[src/rtl/register_file_pkg.sv]
// -----------------------------------------------------------------------------
// register_file_pkg
// Shared constants for the RISC-V integer register file.
//   DATA_WIDTH_32  : width of one architectural register
//   REGISTER_NUM   : number of architectural registers
//   REG_ADDR_WIDTH : register index width (clog2 of REGISTER_NUM)
//   ZERO_REG       : index of the hardwired-zero register x0
// Optional feature macro used by the register file: REGFILE_WRITE_BYPASS_EN
// -----------------------------------------------------------------------------
package register_file_pkg;

    localparam int DATA_WIDTH_32  = 32;
    localparam int REGISTER_NUM   = 32;
    localparam int REG_ADDR_WIDTH = 5;

    localparam logic [REG_ADDR_WIDTH-1:0] ZERO_REG = 5'd0;

    // True when the given index names x0, which never holds a value.
    function automatic logic isZeroReg(input logic [REG_ADDR_WIDTH-1:0] index);
        return (index == ZERO_REG);
    endfunction

endpackage

[src/rtl/register_file_read_port.sv]
// -----------------------------------------------------------------------------
// register_file_read_port
// One combinational read port of the register file: selects a register from
// the flattened storage array and forces 0 when x0 is addressed.
// Ports:
//   regArray    (in)  : current register contents, one row per register
//   readIndex   (in)  : register index to read (rs1 or rs2)
//   writeEnable (in)  : write strobe        (only with REGFILE_WRITE_BYPASS_EN)
//   writeIndex  (in)  : write index (rd)    (only with REGFILE_WRITE_BYPASS_EN)
//   writeData   (in)  : data being written  (only with REGFILE_WRITE_BYPASS_EN)
//   readData    (out) : selected register value
// Macro: REGFILE_WRITE_BYPASS_EN enables write-first forwarding of writeData.
// -----------------------------------------------------------------------------
module register_file_read_port
    import register_file_pkg::*;
#(
    parameter int DATA_WIDTH   = DATA_WIDTH_32,
    parameter int REGISTER_NUM = register_file_pkg::REGISTER_NUM,
    parameter int ADDR_WIDTH   = REG_ADDR_WIDTH
) (
    input  logic [REGISTER_NUM-1:0][DATA_WIDTH-1:0] regArray,
    input  logic [ADDR_WIDTH-1:0]                   readIndex,
`ifdef REGFILE_WRITE_BYPASS_EN
    input  logic                                    writeEnable,
    input  logic [ADDR_WIDTH-1:0]                   writeIndex,
    input  logic [DATA_WIDTH-1:0]                   writeData,
`endif
    output logic [DATA_WIDTH-1:0]                   readData
);

    // Read mux: x0 is forced to zero explicitly rather than trusting storage.
    always_comb begin
        readData = regArray[readIndex];
        if (isZeroReg(readIndex)) begin
            readData = '0;
        end
`ifdef REGFILE_WRITE_BYPASS_EN
        // Forward the in-flight write so the reader sees it before the edge.
        else if (writeEnable && (writeIndex == readIndex)) begin
            readData = writeData;
        end
`endif
        else begin
            readData = regArray[readIndex];
        end
    end

endmodule

[src/rtl/register_file.sv]
// -----------------------------------------------------------------------------
// register_file
// 32 x 32-bit RISC-V integer register file: two combinational read ports, one
// synchronous write port, x0 hardwired to zero, asynchronous active-low reset.
// Ports:
//   clk          (in)  : core clock, writes on the rising edge
//   rst_n        (in)  : asynchronous active-low reset, clears all registers
//   srcRegister1 (in)  : read port 1 index (rs1)
//   srcRegister2 (in)  : read port 2 index (rs2)
//   writeEnable  (in)  : write strobe
//   desRegister  (in)  : write index (rd); writes to x0 are dropped
//   writeData    (in)  : data to write
//   readData1    (out) : contents of srcRegister1
//   readData2    (out) : contents of srcRegister2
// Macro: REGFILE_WRITE_BYPASS_EN -> read ports forward writeData on an index
// match (write-first); undefined -> reads return the old value until the edge.
// ADDR_WIDTH must equal clog2(REGISTER_NUM) so every index is in range.
// -----------------------------------------------------------------------------
module register_file
    import register_file_pkg::*;
#(
    parameter int DATA_WIDTH   = DATA_WIDTH_32,
    parameter int REGISTER_NUM = register_file_pkg::REGISTER_NUM,
    parameter int ADDR_WIDTH   = REG_ADDR_WIDTH
) (
    input  logic                  clk,
    input  logic                  rst_n,
    input  logic [ADDR_WIDTH-1:0] srcRegister1,
    input  logic [ADDR_WIDTH-1:0] srcRegister2,
    input  logic                  writeEnable,
    input  logic [ADDR_WIDTH-1:0] desRegister,
    input  logic [DATA_WIDTH-1:0] writeData,
    output logic [DATA_WIDTH-1:0] readData1,
    output logic [DATA_WIDTH-1:0] readData2
);

    logic [REGISTER_NUM-1:0][DATA_WIDTH-1:0] regArray_r;
    logic                                    writeHit_s;

    // A write only lands when strobed and not aimed at x0.
    always_comb begin
        if (writeEnable && !isZeroReg(desRegister)) begin
            writeHit_s = 1'b1;
        end else begin
            writeHit_s = 1'b0;
        end
    end

    // Register storage: async clear, single synchronous write port.
    always_ff @(posedge clk or negedge rst_n) begin
        if (!rst_n) begin
            regArray_r <= '0;
        end else if (writeHit_s) begin
            regArray_r[desRegister] <= writeData;
        end
    end

    register_file_read_port #(
        .DATA_WIDTH   (DATA_WIDTH),
        .REGISTER_NUM (REGISTER_NUM),
        .ADDR_WIDTH   (ADDR_WIDTH)
    ) readPort1 (
        .regArray    (regArray_r),
        .readIndex   (srcRegister1),
`ifdef REGFILE_WRITE_BYPASS_EN
        .writeEnable (writeEnable),
        .writeIndex  (desRegister),
        .writeData   (writeData),
`endif
        .readData    (readData1)
    );

    register_file_read_port #(
        .DATA_WIDTH   (DATA_WIDTH),
        .REGISTER_NUM (REGISTER_NUM),
        .ADDR_WIDTH   (ADDR_WIDTH)
    ) readPort2 (
        .regArray    (regArray_r),
        .readIndex   (srcRegister2),
`ifdef REGFILE_WRITE_BYPASS_EN
        .writeEnable (writeEnable),
        .writeIndex  (desRegister),
        .writeData   (writeData),
`endif
        .readData    (readData2)
    );

endmodule

[config.mk]
export PLATFORM = asap7
export DESIGN_NAME = register_file
export DESIGN_NICKNAME = d
export VERILOG_FILES = /design/src/rtl/register_file_pkg.sv /design/src/rtl/register_file_read_port.sv /design/src/rtl/register_file.sv
export SDC_FILE = /design/constraint.sdc
export NUM_CORES = 2
export LEC_CHECK = 0
export CORE_MARGIN = 1.2
export CORE_UTILIZATION = 55
export CORNER = TC
export CTS_CLUSTER_SIZE = 30
export DETAILED_ROUTE_END_ITERATION = 6
export DONT_BUFFER_PORTS = 1
export PLACE_DENSITY_LB_ADDON = 0.25
export SLEW_MARGIN = 5
export SYNTH_ARGS = -nofsm -noshare
export SYNTH_HDL_FRONTEND = slang
export SYNTH_HIERARCHICAL = 1
export SYNTH_MINIMUM_KEEP_SIZE = 0
export SYNTH_SLANG_ARGS = --single-unit
[constraint.sdc]
# times in ps, capacitances in fF
create_clock -name clk -period 570 [get_ports clk]
set_input_delay 0 -clock clk [delete_from_list [all_inputs] [get_ports clk]]
set_output_delay 0 -clock clk [all_outputs]
set_load 0.5 [all_outputs]
==> impl_metrics.csv <==
group,metric,value,unit
status,status,"complete, but fails checks",
status,violations,"max-slew violations",
synthesis,mappedNetlistArea,1005,µm²
sta,tightest_slew,383.7,ps
sta,skew,0,ps
pwr,p_leak,740.1,nW
die,die_w,45.14,µm
synthesis,synth_commonest_cells,"1739 x INVx1, 1291 x NAND2x1, 992 x DFFASRHQNx1",
layout,nets,9198,
routing,avgRoutedWirePerCell,2.975,µm
setup_path,worstPathCellList,"BUFx24 > BUFx24 > OA211x2 > OR3x1 > AO21x1 > AOI211x1",
layout,largest-register,"regArray_r",
die,dieArea,2038,µm²
grt,grt_pass1_wl,40710,µm
setup_path,cp_common_cell,"BUFx24",
setup_path,cp_slowest_cell,"BUFx24",
grt,grt_usage,16.09,%
worst_hold_path,hold_path.class,"input port to async pin",
layout,reg_top3,"regArray_r x992",
pwr,pwr_density_cell,6466,nW/µm²
die,initial_core_util,55.56,%
place,gp_congestion,0.5828,
synthesis,yosysTopAreaCell,"DFFASRHQNx1",
layout,instances_no_fill,9587,
synthesis,ys_seq_area_share,37.43,%
routing,drtPass1Iterations,5,
place,placedCellCount,9252,
sta,timing.final.crit_share,93.19,%
setup_path,cp.arrival,531,ps
grt,grt_pass1_vias,66950,
pwr,p_comb_share,32.7,%
layout,largest_reg_flops,992,
setup_path,critPathRequiredTime,570,ps
routing,via_count,78820,
place,hpwl,15560,µm
routing,ant_nets,0,
sta,drv_slew,129,
clocking,cts_tree,"built",
pwr,irDropWorstVdd,4977,µV
clocking,clk_latency,100,ps
die,io_pins,114,
place,dp_worst_setup_slack,174.6,ps
flow_run,drv_cap,0,
setup_path,cp-end-kind,"primary output",
sta,setup_viol,0,
sta,setup_slack,38.84,ps
routing,drt_wl_total,28520,µm
sta,period_needed,531.2,ps
clocking,clock_path_buffers,3,
place,io_buffers,0,
setup_path,crit_path_max_incr_delay,98,ps
die,die_h,45.14,µm
routing,via_per_inst,8.222,
sta,fin_tns_setup,0,ps
clocking,clock-sinks,992,
pwr,switchingPower,2.188,mW
setup_path,reg2reg_to,"regArray_r[134]",
grt,grt_max_degree,226,
synthesis,synth_top_area_share,37.43,%
sta,hold_violations,0,
synthesis,async_flop_share,100.0,%
synthesis,syn_area_per_cell,0.1191,µm²
synthesis,synthFlopType,"DFFASRHQNx1",
grt,grt_overflow,0,
setup_path,reg2reg_depth,3,
routing,drc,0,
setup_path,cpLargestDelayFamily,"buffers and inverters",
synthesis,synth_cell_types,34,
setup_path,start_kind,"input port",
routing,wl_m4,4725,µm
routing,wl_m2,9191,µm
synthesis,synth_cells,8439,
setup_path,critPathBufInv,2,
pwr,p_sw_share,31.86,%
synthesis,synthMostInstantiatedCell,"INVx1",
sta,relSlewSlack,-19.90,%
synthesis,yosysWarningCount,34,
clocking,postCtsSetupBuffers,0,
synthesis,synth_seq_cells,992,
clocking,clk_pin_slew,15,ps
die,num_rows,157,
layout,syn2layout_area_growth,5.705,%
setup_path,regToRegStartpoint,"regArray_r[134]",
setup_path,worstSetupPathType,"input port to primary output",
pwr,seqPwrFrac,39.2,%
routing,wl_m3,13800,µm
clocking,numCtsBuffers,57,
pwr,internal-power,4.679,mW
synthesis,synthTopCellsByArea,"DFFASRHQNx1 37%, NAND2x1 11%, OA211x2 8.5%",
sta,max_freq,1883,MHz
setup_path,reg2reg_slack,424,ps
die,fp.coreArea,1808,µm²
setup_path,cp_max_fo,223,
routing,dr.first_iter.drc_count,2230,
layout,final_layout_size_suffix_gt1_share,24.98,%
sta,rsz0062_at_grt,"false",
clocking,htreeDepth,2,
pwr,p_clk_share,28.0,%
layout,num_antenna_cells,0,
clocking,cts_root_buffer,"BUFx16f",
placed cells by master (no fill, tap or decap), types with 50 or more instances in the layout:
master and count:
OA211x2 736, BUFx3 59, INVx1 1736, AND3x1 274
DFFASRHQNx1 992, OA21x2 592, AO21x1 732, TIELOx1 64
NAND2x1 1291, BUFx24 68, BUFx2 233, AO21x2 92
NOR2x1 262, OR2x2 50, AND2x2 296, OR3x1 351
TIEHIx1 992
through the flow:
| stage | utilization, % | cell area (µm²) | total power, mW | hold slack (ps) |
|---|---|---|---|---|
| after detailed placement | 56.01 | 1013 | 4.845 | -18.71 |
| after global placement | 56.01 | 1013 | 4.817 | -19.15 |
| final | 58.73 | 1062 | 6.868 | 11.09 |
| after global routing | 58.73 | 1062 | 7.046 | 11.44 |
| after floorplan | - | 1051 | 4.683 | -21.16 |
| after CTS | 58.61 | 1060 | 6.820 | 2.603 |
power by group through the flow:
stage	logic (mW)	registers [mW]	clock network, mW
2_1_floorplan	1.99	2.70	0
3_3_place_gp	2.09	2.73	0
3_5_place_dp	2.12	2.73	0
4_1_cts	2.21	2.69	1.92
5_1_grt	2.35	2.71	1.98
6_report	2.25	2.69	1.93
worst max-delay path by stage:
stage,startpoint,end,slack (ps),cells past startpoint
6_report,srcRegister2[0],readData2[29],39,6
5_1_grt,srcRegister2[0],readData2[28],96,7
2_1_floorplan,regArray_r[629],readData2[21],371,6
3_5_place_dp,srcRegister2[0],readData2[18],175,8
3_3_place_gp,srcRegister2[0],readData2[18],190,8
4_1_cts,srcRegister2[0],readData2[18],179,8
area by class of cell:
type	count	area [µm²]
Fill cell	9731	746.3
Sequential cell	992	376.0
Clock inverter	23	1.997
Tie cell	1056	46.19
Multi-Input combinational cell	4946	485.3
Timing Repair Buffer	351	35.82
Inverter	1744	76.59
Clock buffer	82	28.69
Tap cell	393	11.46
cells by family (layout without fill, tap and decap cells):
logic type | count (synthesis) | count (layout) | synth area share [%]
flops | 992 | 992 | 37.43
buf+inv | 2499 | 2200 | 14.27
compound gates | 2376 | 2376 | 25.82
other cells | 2 | 1056 | 0.008707
simple gates | 2570 | 2570 | 22.47
timing repair:
action / CTS / global route
hold endpoints to repair: 1241 / 0
gates resized for setup: 0 / 0
endpoints found under the setup margin: 0 / 0
hold buffers: 225 / 0
per-layer routing:
metal / track usage (%) / share of wire, %
M3: 32.97 / 48
M7: 0.05398 / 0.039
M6: 0 / 0.021
M2: 38.42 / 32
M5: 2.726 / 2.7
M4: 4.610 / 17
worst register-to-register path, delay by kind of cell, from the launching register on:
family	cells	stage delay, ps
buffers and inverters	1	18
AOI/OAI and AO/OA	1	26
and+or+nand+nor	1	20
DFF	1	66
No activity file was read; power rests on OpenSTA's default activity.
